[src/rtl/inj_pkg.sv]
// Shared types and helpers for the injection scheduler.
// Holds the FSM encoding, flit layout and the clog2 helper.
package inj_pkg;

  typedef enum logic [2:0] {
    S_IDLE,
    S_SELECT,
    S_PRIME,
    S_STREAM,
    S_DONE
  } state_e;

  localparam int FLIT_W   = 20;
  localparam int DEST_LSB = 0;
  localparam int DEST_W   = 4;
  localparam int PAY_LSB  = 4;
  localparam int PAY_W    = 16;

  typedef logic [FLIT_W-1:0] flit_t;

  function automatic int clog2(input int v);
    int r;
    r = 0;
    while ((1 << r) < v) r++;
    return r;
  endfunction

endpackage

[src/rtl/inj_rr_pick.sv]
// Combinational round-robin finder: first eligible
// source at or after ptr_i, wrapping around.
module inj_rr_pick
  import inj_pkg::*;
#(
  parameter int N  = 4,
  parameter int IW = 2
) (
  input  logic [N-1:0]  elig_i,
  input  logic [IW-1:0] ptr_i,
  output logic [IW-1:0] idx_o,
  output logic          found_o
);

  int best;
  int d;

  always_comb begin
    idx_o   = '0;
    found_o = 1'b0;
    best    = N;
    d       = 0;
    for (int j = 0; j < N; j++) begin
      if (elig_i[j]) begin
        d = (j + N - int'(ptr_i)) % N;
        if (d < best) begin
          best    = d;
          idx_o   = IW'(j);
          found_o = 1'b1;
        end
      end
    end
  end

endmodule

[src/rtl/inj_sched.sv]
// Round-robin injection scheduler for one router local port.
// Optional sticky protocol checker: INJ_SCHED_ERR_CHK_EN.
module inj_sched
  import inj_pkg::*;
#(
  parameter int N_SRC     = 4,
  parameter int DW        = 20,
  parameter int SRC_DEPTH = 30,
  parameter int QUANTUM   = 4,
  parameter int CREDITS   = 4
) (
  input  logic               clk,
  input  logic               rst,
  input  logic               start,
  output logic [N_SRC-1:0]   src_en,
  input  logic [N_SRC*DW-1:0] src_data,
  input  logic [N_SRC-1:0]   src_valid,
  input  logic               credit_ret,
  output logic [DW-1:0]      out_data,
  output logic               out_valid,
  output logic               all_done,
  output logic               err
);

  localparam int IW = clog2(N_SRC);
  localparam int WW = clog2(SRC_DEPTH + 1);
  localparam int QW = clog2(QUANTUM + 1);
  localparam int CW = clog2(CREDITS + 1);

  localparam logic [WW-1:0] DMAX = WW'(SRC_DEPTH);
  localparam logic [QW-1:0] QMAX = QW'(QUANTUM);
  localparam logic [CW-1:0] CMAX = CW'(CREDITS);
  localparam logic [IW-1:0] LAST = IW'(N_SRC - 1);

  state_e            state_q, state_d;
  logic [IW-1:0]     cur_q, cur_d;
  logic [IW-1:0]     rr_q, rr_d;
  logic [QW-1:0]     quota_q, quota_d;
  logic [CW-1:0]     credit_q, credit_d;
  logic [WW-1:0]     word_q [N_SRC];
  logic [WW-1:0]     word_d [N_SRC];
  logic [N_SRC-1:0]  primed_q, primed_d;
  logic [IW-1:0]     sel_q;
  logic              pend_q;
  logic [DW-1:0]     odata_q;
  logic              ovalid_q;

  logic [N_SRC-1:0]  elig;
  logic [IW-1:0]     pick_idx;
  logic              pick_found;
  logic              take;
  logic              go;
  logic [CW:0]       cred_sum;

  always_comb begin
    for (int i = 0; i < N_SRC; i++) begin
      elig[i] = word_q[i] < DMAX;
    end
  end

  inj_rr_pick #(
    .N  (N_SRC),
    .IW (IW)
  ) u_pick (
    .elig_i  (elig),
    .ptr_i   (rr_q),
    .idx_o   (pick_idx),
    .found_o (pick_found)
  );

  assign go = start && (credit_q != '0)
           && (quota_q < QMAX)
           && (word_q[cur_q] < DMAX);

  always_comb begin
    state_d  = state_q;
    cur_d    = cur_q;
    rr_d     = rr_q;
    quota_d  = quota_q;
    word_d   = word_q;
    primed_d = primed_q;
    src_en   = '0;
    take     = 1'b0;
    unique case (state_q)
      S_IDLE: begin
        if (start) state_d = S_SELECT;
      end
      S_SELECT: begin
        if (!start) begin
          state_d = S_IDLE;
        end else if (!pick_found) begin
          state_d = S_DONE;
        end else begin
          cur_d   = pick_idx;
          quota_d = '0;
          rr_d    = (pick_idx == LAST) ? '0
                  : pick_idx + 1'b1;
          state_d = primed_q[pick_idx] ? S_STREAM
                  : S_PRIME;
        end
      end
      S_PRIME: begin
        if (!start) begin
          state_d = S_IDLE;
        end else begin
          src_en[cur_q]   = 1'b1;
          primed_d[cur_q] = 1'b1;
          state_d         = S_STREAM;
        end
      end
      S_STREAM: begin
        if (!start) begin
          state_d = S_IDLE;
        end else if (go) begin
          src_en[cur_q] = 1'b1;
          take          = 1'b1;
          quota_d       = quota_q + 1'b1;
          word_d[cur_q] = word_q[cur_q] + 1'b1;
          if (quota_d == QMAX
              || word_d[cur_q] == DMAX)
            state_d = S_SELECT;
        end
      end
      S_DONE: begin
        state_d = S_DONE;
      end
      default: state_d = S_IDLE;
    endcase
  end

  // Returns saturate so a spurious credit cannot overfill.
  always_comb begin
    cred_sum = {1'b0, credit_q}
             - {{CW{1'b0}}, take}
             + {{CW{1'b0}}, credit_ret};
    credit_d = (cred_sum > {1'b0, CMAX}) ? CMAX
             : cred_sum[CW-1:0];
  end

  always_ff @(posedge clk or negedge rst) begin
    if (!rst) begin
      state_q  <= S_IDLE;
      cur_q    <= '0;
      rr_q     <= '0;
      quota_q  <= '0;
      credit_q <= CMAX;
      primed_q <= '0;
      for (int i = 0; i < N_SRC; i++) begin
        word_q[i] <= '0;
      end
    end else begin
      state_q  <= state_d;
      cur_q    <= cur_d;
      rr_q     <= rr_d;
      quota_q  <= quota_d;
      credit_q <= credit_d;
      primed_q <= primed_d;
      word_q   <= word_d;
    end
  end

  always_ff @(posedge clk or negedge rst) begin
    if (!rst) begin
      sel_q    <= '0;
      pend_q   <= 1'b0;
      odata_q  <= '0;
      ovalid_q <= 1'b0;
    end else begin
      sel_q    <= cur_q;
      pend_q   <= take;
      ovalid_q <= src_valid[sel_q] & pend_q;
      if (src_valid[sel_q] && pend_q)
        odata_q <= src_data[sel_q*DW +: DW];
    end
  end

  assign out_data  = odata_q;
  assign out_valid = ovalid_q;
  assign all_done  = (state_q == S_DONE);

`ifdef INJ_SCHED_ERR_CHK_EN
  logic err_q;
  logic err_hit;

  always_comb begin
    err_hit = 1'b0;
    for (int i = 0; i < N_SRC; i++) begin
      if (src_valid[i]
          && (!pend_q || IW'(i) != sel_q))
        err_hit = 1'b1;
    end
    if (pend_q && !src_valid[sel_q])
      err_hit = 1'b1;
    if (credit_ret && credit_q == CMAX)
      err_hit = 1'b1;
  end

  always_ff @(posedge clk or negedge rst) begin
    if (!rst)         err_q <= 1'b0;
    else if (err_hit) err_q <= 1'b1;
  end

  assign err = err_q;
`else
  assign err = 1'b0;
`endif

endmodule

[config.mk]
export PLATFORM = asap7
export DESIGN_NAME = inj_sched
export DESIGN_NICKNAME = d
export VERILOG_FILES = /design/src/rtl/inj_pkg.sv /design/src/rtl/inj_rr_pick.sv /design/src/rtl/inj_sched.sv
export SDC_FILE = /design/constraint.sdc
export NUM_CORES = 1
export LEC_CHECK = 0
export ABC_AREA = 1
export BUFFER_PORTS_ARGS = -buffer_cell BUFx4_ASAP7_75t_R
export CAP_MARGIN = 20
export CORE_MARGIN = 1
export CORE_UTILIZATION = 60
export CORNER = BC
export DETAILED_ROUTE_END_ITERATION = 16
export GPL_TIMING_DRIVEN = 1
export PLACE_DENSITY = 0.84
export SLEW_MARGIN = 30
export SYNTH_ARGS = -nofsm -noshare
export SYNTH_HDL_FRONTEND = slang
export SYNTH_SLANG_ARGS = --single-unit
[constraint.sdc]
# times in ps, capacitances in fF
create_clock -name clk -period 840 [get_ports clk]
set_clock_uncertainty 20 [all_clocks]
set_input_delay 126 -clock clk [delete_from_list [all_inputs] [get_ports clk]]
set_output_delay 126 -clock clk [all_outputs]
set_load 2 [all_outputs]
# After elaboration in Yosys (flattened, before gate mapping)
# Cells that the tools add are included.
[word_totals]
inputBits = 88
regBits = 61
out_inout_bits = 27
[op_classes]
shifts = 1
addsub = 9
bitwise = 7
muxes = 58
reduce_logical = 19
n_eq_ne = 14
order_cmp = 17
mul = 1
[op_table]
columns = ["op", "n"]
rows = [
  ["32-bit 2-to-1 mux", 6],
  ["3-bit by 32-bit less-than comparator with 1-bit output", 3],
  ["80-bit by 8-bit indexed part select with 20-bit output", 1],
  ["3-bit 2-to-1 mux", 11],
  ["5-bit less-than comparator, second input constant", 5],
  ["5-bit 2-to-1 mux", 5],
  ["5-bit binary-select mux with 2-bit select", 2],
  ["20-bit bitwise mux", 1],
  ["1-bit 2-to-1 mux", 16],
  ["3-bit by 2-bit subtractor with 4-bit output, first input constant", 4],
  ["3-bit one-hot mux with 5 select lines", 1],
  ["2-bit 2-to-1 mux", 7],
  ["4-bit 2-to-1 mux", 3],
  ["5-bit demux with 2-bit select", 1],
  ["2-bit inequality test, second input constant", 5],
  ["2-bit by 3-bit less-than comparator with 1-bit output, second input constant", 3],
  ["3-bit AND reduction", 3],
  ["4-bit one-hot mux with 2 select lines", 1],
  ["2-bit OR reduction", 4],
  ["3-bit by 2-bit equality test with 1-bit output, second input constant", 2],
  ["3-bit equality test, second input constant", 2],
  ["1-bit logical AND", 6],
  ["3-bit inequality test, second input constant", 2],
  ["3-bit one-hot mux with 2 select lines", 1],
  ["26 further kinds", 31],
]

# Logic depth before layout (Yosys ltp)
# Gate-level depths: netlist of the first run.
[logic_depth]
word_depth = 21
ltp_mapped = 14
ltp_nobuf = 14

# By module
# From an unflattened synthesis of the first run, not the netlist that was laid out.
[unflattened]
hier_cells = 484
hier_area_um2 = 62.286
[modules_own_cells]
columns = ["module", "cells_per_inst", "area_per_inst_um2", "n_inst"]
rows = [
  ["inj_sched", 467, 60.667, 1],
  ["inj_rr_pick", 17, 1.618, 1],
]

# Worst setup path before layout of the first run
# Ideal clock, no wire load.
[synth_timing]
kind = "reg2out"
startpoint = "register cur_q[1]"
endpoint = "output src_en[0]"
slack_ps = 446.4
t_required_ps = 694.0
t_arrival_ps = 247.6
n_path_buf = 0
path_stages_with_launch = 9
path_cell_list = "DFFASRHQNx1 > NOR2x2 > INVx3 > NOR2x1 > OR4x1 > NAND2x2 > OAI21x1 > NOR2x2 > OA21x2"
[synth_between]
elab_chain_len = 9
elab_cells_between_ends = 15
[synth_rtl]
columns = ["item", "line_no", "text"]
rows = [
  ["from (decl)", "inj_sched.sv:36", "logic [IW-1:0] cur_q, cur_d;"],
  ["from (signal assigned)", "inj_sched.sv:153", "cur_q <= cur_d;"],
  ["2-bit inverter with 3-bit output (implied by the code)", "inj_sched.sv:73", "&& (word_q[cur_q] < DMAX);"],
  ["5-bit binary-select mux with 2-bit select", "inj_sched.sv:73", ""],
  ["5-bit 2-to-1 mux (implied by the code) (2 in a row)", "inj_sched.sv:73", ""],
  ["5-bit less-than comparator", "inj_sched.sv:73", ""],
  ["1-bit logical AND", "inj_sched.sv:73", ""],
  ["4-bit 2-to-1 mux", "inj_sched.sv:114", "end else if (go) begin"],
  ["4-bit 2-to-1 mux", "inj_sched.sv:112", "if (!start) begin"],
  ["4-bit one-hot mux with 2 select lines (*)", "inj_sched.sv:84", "unique case (state_q)"],
  ["to (decl)", "inj_sched.sv:15", "output logic [N_SRC-1:0] src_en,"],
]
# Mark *: on every way between the ends. The rest lies on a longest branch, timed or not. The select of a mux whose other input is x is not followed.

# Worst setup path in the final report of the first run
# Same ends and word-level chain as after synthesis.

==> results of run 1 <==
cell families (layout without fill, tap and decap cells):
group,count (synthesis),count (layout)
buffers and inverters,84,197
XOR/XNOR,9,9
AND/OR/NAND/NOR,167,167
AO/OA/AOI/OAI,153,153
adder cells (fa/ha/maj),1,1
flip-flops,61,61
other,2,62
registers in the layout (all words and copies together), names as in the netlist, 3 cells and up:
| name | cells |
|---|---|
| quota_q | 3 |
| credit_q | 3 |
| out_data | 20 |
| word_q | 20 |
| state_q | 3 |
| primed_q | 4 |
path summary, 6_finish.rpt:
check,to,depth (start not counted),startpoint
worst max-delay path,src_en[0],9,cur_q[1]
worst min-delay path,quota_q[2],1,quota_q[2]
worst max register to register,out_data[11],6,sel_q[0]
worst min register to register,quota_q[2],1,quota_q[2]
max in group asynchronous,credit_q[2],1,rst
min in group asynchronous,quota_q[1],1,rst
metrics by stage:
step	cell area [µm²]	total power [µW]	instances	utilization (%)	hold WS (ps)
global placement	76.4	694	706	76.1	21.2
finish	78.0	766	724	77.7	22.2
detailed placement	76.4	699	706	76.1	21.9
global route	78.0	794	724	77.7	23.6
CTS	77.7	763	722	77.4	22.1
floorplan	64.0	612	537	-	19.7
layer usage:
layer | GRT usage [%] | share of wire (%) | up-vias | wire (µm)
M1 | - | - | 1820 | -
M2 | 25.1 | 36 | 2497 | 464
M3 | 21.0 | 48 | 318 | 613
M4 | 3.57 | 12 | 75 | 148
M5 | 3.41 | 4.5 | 0 | 58
M6 | 0 | 0 | 0 | 0
M7 | 0 | 0 | - | 0
worst max-delay path: stages, from the launching register on:
cell         delay (ps)
DFFASRHQNx1          76
NOR2x2               31
INVx3                14
NOR2x1                9
OR4x1                33
NAND2x2              15
OAI21x1              26
NOR2x2               34
OA21x2               25
BUFx4                18
power groups by stage:
| stage | Clock (µW) | Sequential [µW] | Combinational [µW] |
|---|---|---|---|
| finish | 65.8 | 239 | 461 |
| detailed placement | 0 | 242 | 456 |
| global placement | 0 | 242 | 452 |
| floorplan | 0 | 222 | 390 |
| global route | 69.8 | 243 | 481 |
| CTS | 66.3 | 239 | 458 |
cells in the mapped netlist:
master | count | share of area [%]
DFFASRHQNx1 | 61 | 38
INVx1 | 61 | 4.3
NOR2x1 | 51 | 7.3
AO21x1 | 49 | 7.0
OA21x2 | 40 | 6.6
NAND2x1 | 33 | 4.7
AND2x2 | 27 | 3.8
OR2x2 | 23 | 3.3
AO22x1 | 22 | 4.7
OAI21x1 | 19 | 3.6
BUFx2 | 18 | 2.1
AOI21x1 | 12 | 2.3
AND3x1 | 10 | 1.4
NAND2x2 | 8 | 1.9
OAI22x1 | 5 | 1.2
XOR2x2 | 5 | 1.3
AO21x2 | 4 | 0.66
NOR2x2 | 4 | 0.95
NOR3x1 | 4 | 1.0
OR4x1 | 4 | 0.66
XOR2x1 | 4 | 1.1
NAND3x1 | 3 | 0.78
INVx2 | 2 | 0.19
OA211x2 | 2 | 0.38
FAx1 | 1 | 0.33
INVx3 | 1 | 0.12
INVx4 | 1 | 0.14
INVx5 | 1 | 0.17
TIEHIx1 | 1 | 0.071
TIELOx1 | 1 | 0.071
layout make-up:
type / count / area, µm² / share of cell area [%]
tie: 62 / 2.71 / 3.48
sequential: 61 / 23.1 / 29.6
clock buffer: 9 / 0.656 / 0.841
multi-input combinational: 330 / 33.8 / 43.4
clock inverter: 7 / 0.598 / 0.766
timing repair buffer: 115 / 11.9 / 15.2
tap: 74 / 2.16 / 2.77
inverter: 66 / 3.05 / 3.91
==> results_tabular.tex, run 1 <==
\begin{tabular}{lr}
\hline
Metric & Value \\
\hline
\multicolumn{2}{l}{\textbf{STA}} \\
\quad Final hold viol count & 0 \\
\quad Number of setup violations in the final report & 0 \\
\quad Highest attainable clock frequency & about 2100 MHz \\
\quad Slew at the pin with the worst max-slew slack & a little over 200 ps \\
\quad RSZ-0062 raised after global routing & false \\
\quad Setup\_tns & 0 ps \\
\quad Relative max-transition margin & 36.1\% \\
\quad Final worst path period need & $\sim$480 ps \\
\quad Slew Viols, Final & 0 \\
\quad Final worst setup slack & 361 ps \\
\quad Final critical-path share of the clock period & between 50\% and 60\% \\
\multicolumn{2}{l}{\textbf{Synth}} \\
\quad Synthesized area per cell & around 0.13 µm² \\
\quad Largest family of logic cells by synthesized area & compound AO/OA/AOI/OAI gates \\
\quad Number of synthesized register bits & between 60 and 70 \\
\quad Number of warnings reported in the yosys synthesis log & 1 \\
\quad Sequential element share of the synthesized area & between 30\% and 40\% \\
\quad Adder-Cell Fraction of Synth Area & 0.332\% \\
\quad Instance count of the mapped netlist & around 480 \\
\quad Basic-gate share of the synthesized area counting and, or, nand and nor cells & around a quarter \\
\quad Number of distinct library cells after synthesis & 30 \\
\quad Fraction of the mapped netlist area in compound gates & approximately a quarter \\
\quad Netlist area before placement & 61.4 µm² \\
\quad Xor and xnor fraction of the mapped netlist area & under 10\% \\
\multicolumn{2}{l}{\textbf{Clock network}} \\
\quad Sink count of the clock tree & 61 \\
\quad CTS root buffer & BUFx2 \\
\quad CTS H-tree depth & 3 \\
\quad Clock tree from TritonCTS & built \\
\quad Number of buffers added to fix hold violations after cts & 0 \\
\quad Number of post-CTS setup repair buffers & 0 \\
\quad Buffer levels on the longest clock path & 2 \\
\quad Post-cts resize count & 0 \\
\quad Clock buffer count from CTS & 9 \\
\quad Clock transition time at the flip-flop clock pins of the worst setup and hold paths & between 20 and 30 ps \\
\quad Clock network latency to the later pin of the worst-skew pair & between 40 and 50 ps \\
\multicolumn{2}{l}{\textbf{Placed design}} \\
\quad Number of port buffers & between 100 and 150 \\
\quad Detailed-placement wirelength estimate & between 900 and 1000 µm \\
\quad Routability congestion estimate & between 0.5 and 0.6 \\
\quad Minimum setup slack after placement & slightly above 400 ps \\
\multicolumn{2}{l}{\textbf{Pwr}} \\
\quad Relative contribution of combinational cells to total power & roughly 60\% \\
\quad Cell Int Power & between 400 and 500 µW \\
\quad Power density over cell area & about 10000 nW/µm² \\
\quad Clock network fraction of total power & 8.6\% \\
\quad Largest vdd supply drop & approximately 3400 µV \\
\quad Seq pwr share & around 31\% \\
\quad Leakage power figure & roughly 0.043 µW \\
\quad Share of total power consumed by net switching & between 40\% and 50\% \\
\quad Net load switching power & $\sim$330 µW \\
\multicolumn{2}{l}{\textbf{Critical path}} \\
\quad Setup slack on the worst flop-to-flop path & roughly 480 ps \\
\quad Critical path launch point type & flop \\
\quad Largest fanout on the critical path & 9 \\
\quad Nature of the critical path endpoint & output port \\
\quad Critical Path RT & 694 ps \\
\quad Classification of the worst setup path & flop to output port \\
\quad Arrival time at the worst endpoint & about 330 ps \\
\multicolumn{2}{l}{\textbf{Final layout}} \\
\quad Most frequent standard cell in the layout excluding fill and tap cells & BUFx4 \\
\quad Diodes inserted & 0 \\
\quad Number of inserted filler cells in the final layout & slightly above 500 \\
\quad Leading cell types in the layout, fill and taps excluded & BUFx4 (113), INVx1 (61), DFFASRHQNx1 (61), TIEHIx1 (61), NOR2x1 (51) \\
\quad Layout Nets & 734 \\
\quad Fraction of layout cells with a size suffix above 1 & a little under two fifths \\
\quad Layout overhead on the synthesized area & 27.0\% \\
\multicolumn{2}{l}{\textbf{Route}} \\
\quad Average via count per standard cell & approximately 6.5 \\
\quad Residual antenna-violating net count after detailed routing & 0 \\
\quad Final wirelength & 1280 µm \\
\quad DR iter-0 viols & 80 \\
\quad Vias after detailed routing & between 4,000 and 5,000 \\
\quad Remaining routing DRC violations & 0 \\
\quad Drt pass-1 iters & 2 \\
\quad Average wire per cell in the routed design & 1.77 µm \\
\multicolumn{2}{l}{\textbf{Die}} \\
\quad DIE AREA & roughly 150 µm² \\
\quad Count of standard-cell rows & 37 \\
\quad Core Footprint & around 100 µm² \\
\quad Overall die width & roughly 12 µm \\
\quad Initial cell density of the core & about three fifths \\
\quad Vert. Die Dim & 12.1 µm \\
\quad I/O pin count & 115 \\
\multicolumn{2}{l}{\textbf{Outcome}} \\
\quad Run status & finished, final reports clean \\
\multicolumn{2}{l}{\textbf{GRT}} \\
\quad Global route overflow & 0 \\
\quad Pin count of the biggest net entering global routing & a little over 60 \\
\quad Global-route wire length before repair & 2080 µm \\
\quad Number of global-route vias before repair & between 4,000 and 5,000 \\
\quad Overall fraction of global-route tracks in use & $\sim$11\% \\
\multicolumn{2}{l}{\textbf{Flow run}} \\
\quad Max-capacitance violation count & 0 \\
\multicolumn{2}{l}{\textbf{Min path}} \\
\quad Kind of path behind the tightest hold check & flop to flop \\
\hline
\end{tabular}
Note: power is estimated with default switching activity, not from simulation.
==> run 2, diff against run 1 <==
Settings changed: ABC_AREA 1 to 0, CORE_UTILIZATION 60 to 55, PLACE_DENSITY 0.84 to 0.79.
Clock period 840 ps to 487 ps, I/O delays scaled along.
==> run 2 against run 1 <==
Against the previous run: cell count shrank 1.7%; sequential power is 33% lower; highest routed layer unchanged; via count shrank 2.5%; combinational power down 84%; clock-buffer cell count increased by 5; first-iteration DRC count increased by 43%; largest cell class unchanged; clock power rose by 100%; sequential share of layout area increased by 1.1 points; critical path depth shrank 1; sequential cell count unchanged.
==> results_tabular.tex, run 2 <==
\begin{tabular}{lr}
\hline
Metric & Value \\
\hline
\multicolumn{2}{l}{\textbf{Critical path}} \\
\quad Nature of the critical path endpoint & output port \\
\quad Critical path launch point type & flop \\
\quad Largest stage delay, worst path & 91 ps (+14 ps) \\
\quad Largest fanout on the critical path & 20 (+11) \\
\quad Cell with the largest stage delay on the worst path & DFFASRHQNx1 \\
\quad Crit Reg-Reg Startpoint & cur\_q[0] \\
\quad Arrival time at the worst endpoint & 341 ps (+8 ps) \\
\quad Reg2reg path depth & 11 (+5) \\
\quad Most numerous cell on the critical path & AO21x2 \\
\quad Cell Chain, Critical Path & BUFx3 > INVx2 > OAI21x1 > AO21x2 > AO21x2 > OR3x1 > NAND2x1 > BUFx4 \\
\quad Critical Path RT & 394 ps (-300 ps) \\
\quad Setup slack on the worst flop-to-flop path & 112 ps (-367 ps) \\
\quad Buffer and inverter count on the worst path & 3 (+1) \\
\quad Gate family responsible for the most delay along the worst path & flip-flops \\
\quad Capturing point of the worst reg2reg path & credit\_q[0] \\
\quad Classification of the worst setup path & flop to output port \\
\multicolumn{2}{l}{\textbf{STA}} \\
\quad Highest attainable clock frequency & 2300 MHz \\
\quad Min Hold Slack & 14.0 ps (-8.19 ps) \\
\quad Final hold viol count & 0 (unchanged) \\
\quad Slew Viols, Final & 0 (unchanged) \\
\quad Number of setup violations in the final report & 0 (unchanged) \\
\quad Final critical-path share of the clock period & about 89\% \\
\quad Setup\_tns & 0 ps (unchanged) \\
\quad Relative max-transition margin & 48.5\% (+12 points) \\
\quad Slew at the pin with the worst max-slew slack & 165 ps (-39.8 ps) \\
\quad RSZ-0062 raised after global routing & false \\
\quad Final worst path period need & $\sim$430 ps \\
\multicolumn{2}{l}{\textbf{Route}} \\
\quad Average via count per standard cell & 6.45 (-0.88\%) \\
\quad Average wire per cell in the routed design & 1.80 µm (+1.4\%) \\
\quad Residual antenna-violating net count after detailed routing & 0 (unchanged) \\
\quad Vias after detailed routing & 4,591 (-2.5\%) \\
\quad Final wirelength & 1280 µm (-0.23\%) \\
\quad DR iter-0 viols & 114 (+43\%) \\
\quad Remaining routing DRC violations & 0 (unchanged) \\
\quad Drt pass-1 iters & 3 (+1) \\
\multicolumn{2}{l}{\textbf{Final layout}} \\
\quad Layout overhead on the synthesized area & 26.6\% \\
\quad Leading cell types in the layout, fill and taps excluded & BUFx4 (113), INVx1 (94), NAND2x1 (79) \\
\quad Post-route cell area & 75.1 µm² (-3.7\%) \\
\quad Fraction of layout cells with a size suffix above 1 & 35.7\% (-2.6 points) \\
\quad Number of inserted filler cells in the final layout & 578 (+14\%) \\
\quad Utilization after layout & 71.0\% (-6.8 points) \\
\quad Layout Nets & 720 (-1.9\%) \\
\quad Diodes inserted & 0 (unchanged) \\
\quad Most frequent standard cell in the layout excluding fill and tap cells & BUFx4 \\
\multicolumn{2}{l}{\textbf{Pwr}} \\
\quad Largest vdd supply drop & 1930 µV (-44\%) \\
\quad Power density over cell area & 4920 nW/µm² (-50\%) \\
\quad Leakage power figure & 0.0493 µW (+16\%) \\
\multicolumn{2}{l}{\textbf{Clock network}} \\
\quad Buffer levels on the longest clock path & 2 (unchanged) \\
\quad Number of buffers added to fix hold violations after cts & 0 (unchanged) \\
\quad Clock transition time at the flip-flop clock pins of the worst setup and hold paths & 25 ps (about the same) \\
\quad CTS H-tree depth & 3 (unchanged) \\
\quad CTS root buffer & BUFx2 \\
\quad Post-cts resize count & 0 (unchanged) \\
\quad Sink count of the clock tree & 61 (unchanged) \\
\quad Clock network latency to the later pin of the worst-skew pair & 46 ps (about the same) \\
\quad Number of post-CTS setup repair buffers & 0 (unchanged) \\
\quad Clock tree from TritonCTS & built \\
\quad Clock buffer count from CTS & 9 (unchanged) \\
\multicolumn{2}{l}{\textbf{GRT}} \\
\quad Overall fraction of global-route tracks in use & 10.4\% (-0.42 points) \\
\quad Global route overflow & 0 (unchanged) \\
\quad Pin count of the biggest net entering global routing & 85 (+37\%) \\
\quad Global-route wire length before repair & 2040 µm (-1.9\%) \\
\quad Number of global-route vias before repair & 4,260 (-3.2\%) \\
\multicolumn{2}{l}{\textbf{Synth}} \\
\quad Largest cells by area after synthesis & DFFASRHQNx1 (39\%), NAND2x1 (12\%), OA211x2 (10\%), INVx1 (6.9\%), OR3x1 (5.5\%) \\
\quad Proportion of register bits with asynchronous set or reset after synthesis & 100\% (unchanged) \\
\quad Instance count of the mapped netlist & 471 (-1.3\%) \\
\quad Number of synthesized register bits & 61 (unchanged) \\
\quad Post-synth top area share & 39.0\% (+1.3 points) \\
\quad Synthesized area per cell & 0.126 µm² (-2.1\%) \\
\quad Number of warnings reported in the yosys synthesis log & 1 (unchanged) \\
\quad Number of distinct library cells after synthesis & 35 (+17\%) \\
\quad Most frequent cells after synthesis & INVx1 (94), NAND2x1 (79), DFFASRHQNx1 (61) \\
\quad Sequential element share of the synthesized area & 39.0\% (+1.3 points) \\
\quad Main synth FF type & DFFASRHQNx1 \\
\quad Most numerous cell in the Yosys netlist & INVx1 \\
\quad Netlist area before placement & 59.3 µm² (-3.4\%) \\
\quad Largest area contributor in the synthesized netlist & DFFASRHQNx1 \\
\multicolumn{2}{l}{\textbf{Placed design}} \\
\quad Number of port buffers & 113 (unchanged) \\
\quad Routability congestion estimate & 0.515 (-4.8\%) \\
\quad Placed standard-cell area & 73.5 µm² (-3.7\%) \\
\quad Detailed-placement wirelength estimate & 962 µm (-3.6\%) \\
\multicolumn{2}{l}{\textbf{Min path}} \\
\quad Kind of path behind the tightest hold check & primary input to asynchronous set/reset pin \\
\multicolumn{2}{l}{\textbf{Die}} \\
\quad Core Footprint & 106 µm² (+5.5\%) \\
\quad Initial cell density of the core & 56.1\% (-5.1 points) \\
\quad I/O pin count & 115 (unchanged) \\
\quad Vert. Die Dim & 12.4 µm (+2.2\%) \\
\quad DIE AREA & 153 µm² (+4.5\%) \\
\quad Overall die width & 12.4 µm (+2.2\%) \\
\quad Count of standard-cell rows & 38 (+2.7\%) \\
\multicolumn{2}{l}{\textbf{Outcome}} \\
\quad Run status & finished, final reports clean \\
\multicolumn{2}{l}{\textbf{Flow run}} \\
\quad Max-capacitance violation count & 0 (unchanged) \\
\hline
\end{tabular}
[run 2: routing by layer]
metal	up-vias	global-route usage [%]	wire (µm)
M1	1792	-	-
M2	2440	24.5	446
M3	307	20.5	601
M4	52	3.37	193
M5	0	2.75	38
M6	0	0	0
M7	-	0	0
[run 2: how the worst max path moves through the flow]
| stage | start | slack (ps) | cells after the start | end |
|---|---|---|---|---|
| global placement | cur_q[0] | 110 | 8 | src_en[2] |
| floorplan | cur_q[0] | 155 | 14 | credit_q[0] |
| finish | cur_q[0] | 53 | 8 | src_en[2] |
| detailed placement | cur_q[0] | 106 | 8 | src_en[2] |
| CTS | cur_q[0] | 51 | 8 | src_en[2] |
| global route | cur_q[0] | 38 | 8 | src_en[2] |
[run 2: kinds of logic (layout without fill, tap and decap cells)]
kind of cell             count (synthesis)  in the layout  share of synthesized area [%]
buffers and inverters                  124            229                           11.5
XOR/XNOR                                10             10                           2.78
flip-flops                              61             61                           39.0
other                                    2             62                          0.147
AND/OR/NAND/NOR                        149            149                           22.2
adder cells (fa/ha/maj)                  1              1                          0.344
AO/OA/AOI/OAI                          124            124                           24.1
[run 2: through the flow]
stage,cells,setup WS (ps),total power [µW]
finish,712,52.9,370
CTS,712,51.1,372
floorplan,531,155,211
detailed placement,696,106,240
global placement,696,110,238
global route,712,38.0,382
[run 2: power by group]
group / switching [µW] / internal, µW / leakage [µW] / total [µW]
clock network: 69.7 / 64.5 / 0.00114 / 134
registers: 5.08 / 155 / 0.00752 / 160
logic: 33.0 / 42.3 / 0.0407 / 75.4
total: 108 / 262 / 0.0493 / 370
[run 2: cell type report]
cell class,count,area (µm²),area share (%)
clock inverter,2,0.175,0.233
multi-input combinational,284,29.3,39.0
timing repair buffer,117,11.9,15.9
clock buffer,14,1.39,1.84
inverter,96,4.23,5.63
sequential,61,23.1,30.8
tie,62,2.71,3.61
tap,76,2.22,2.95
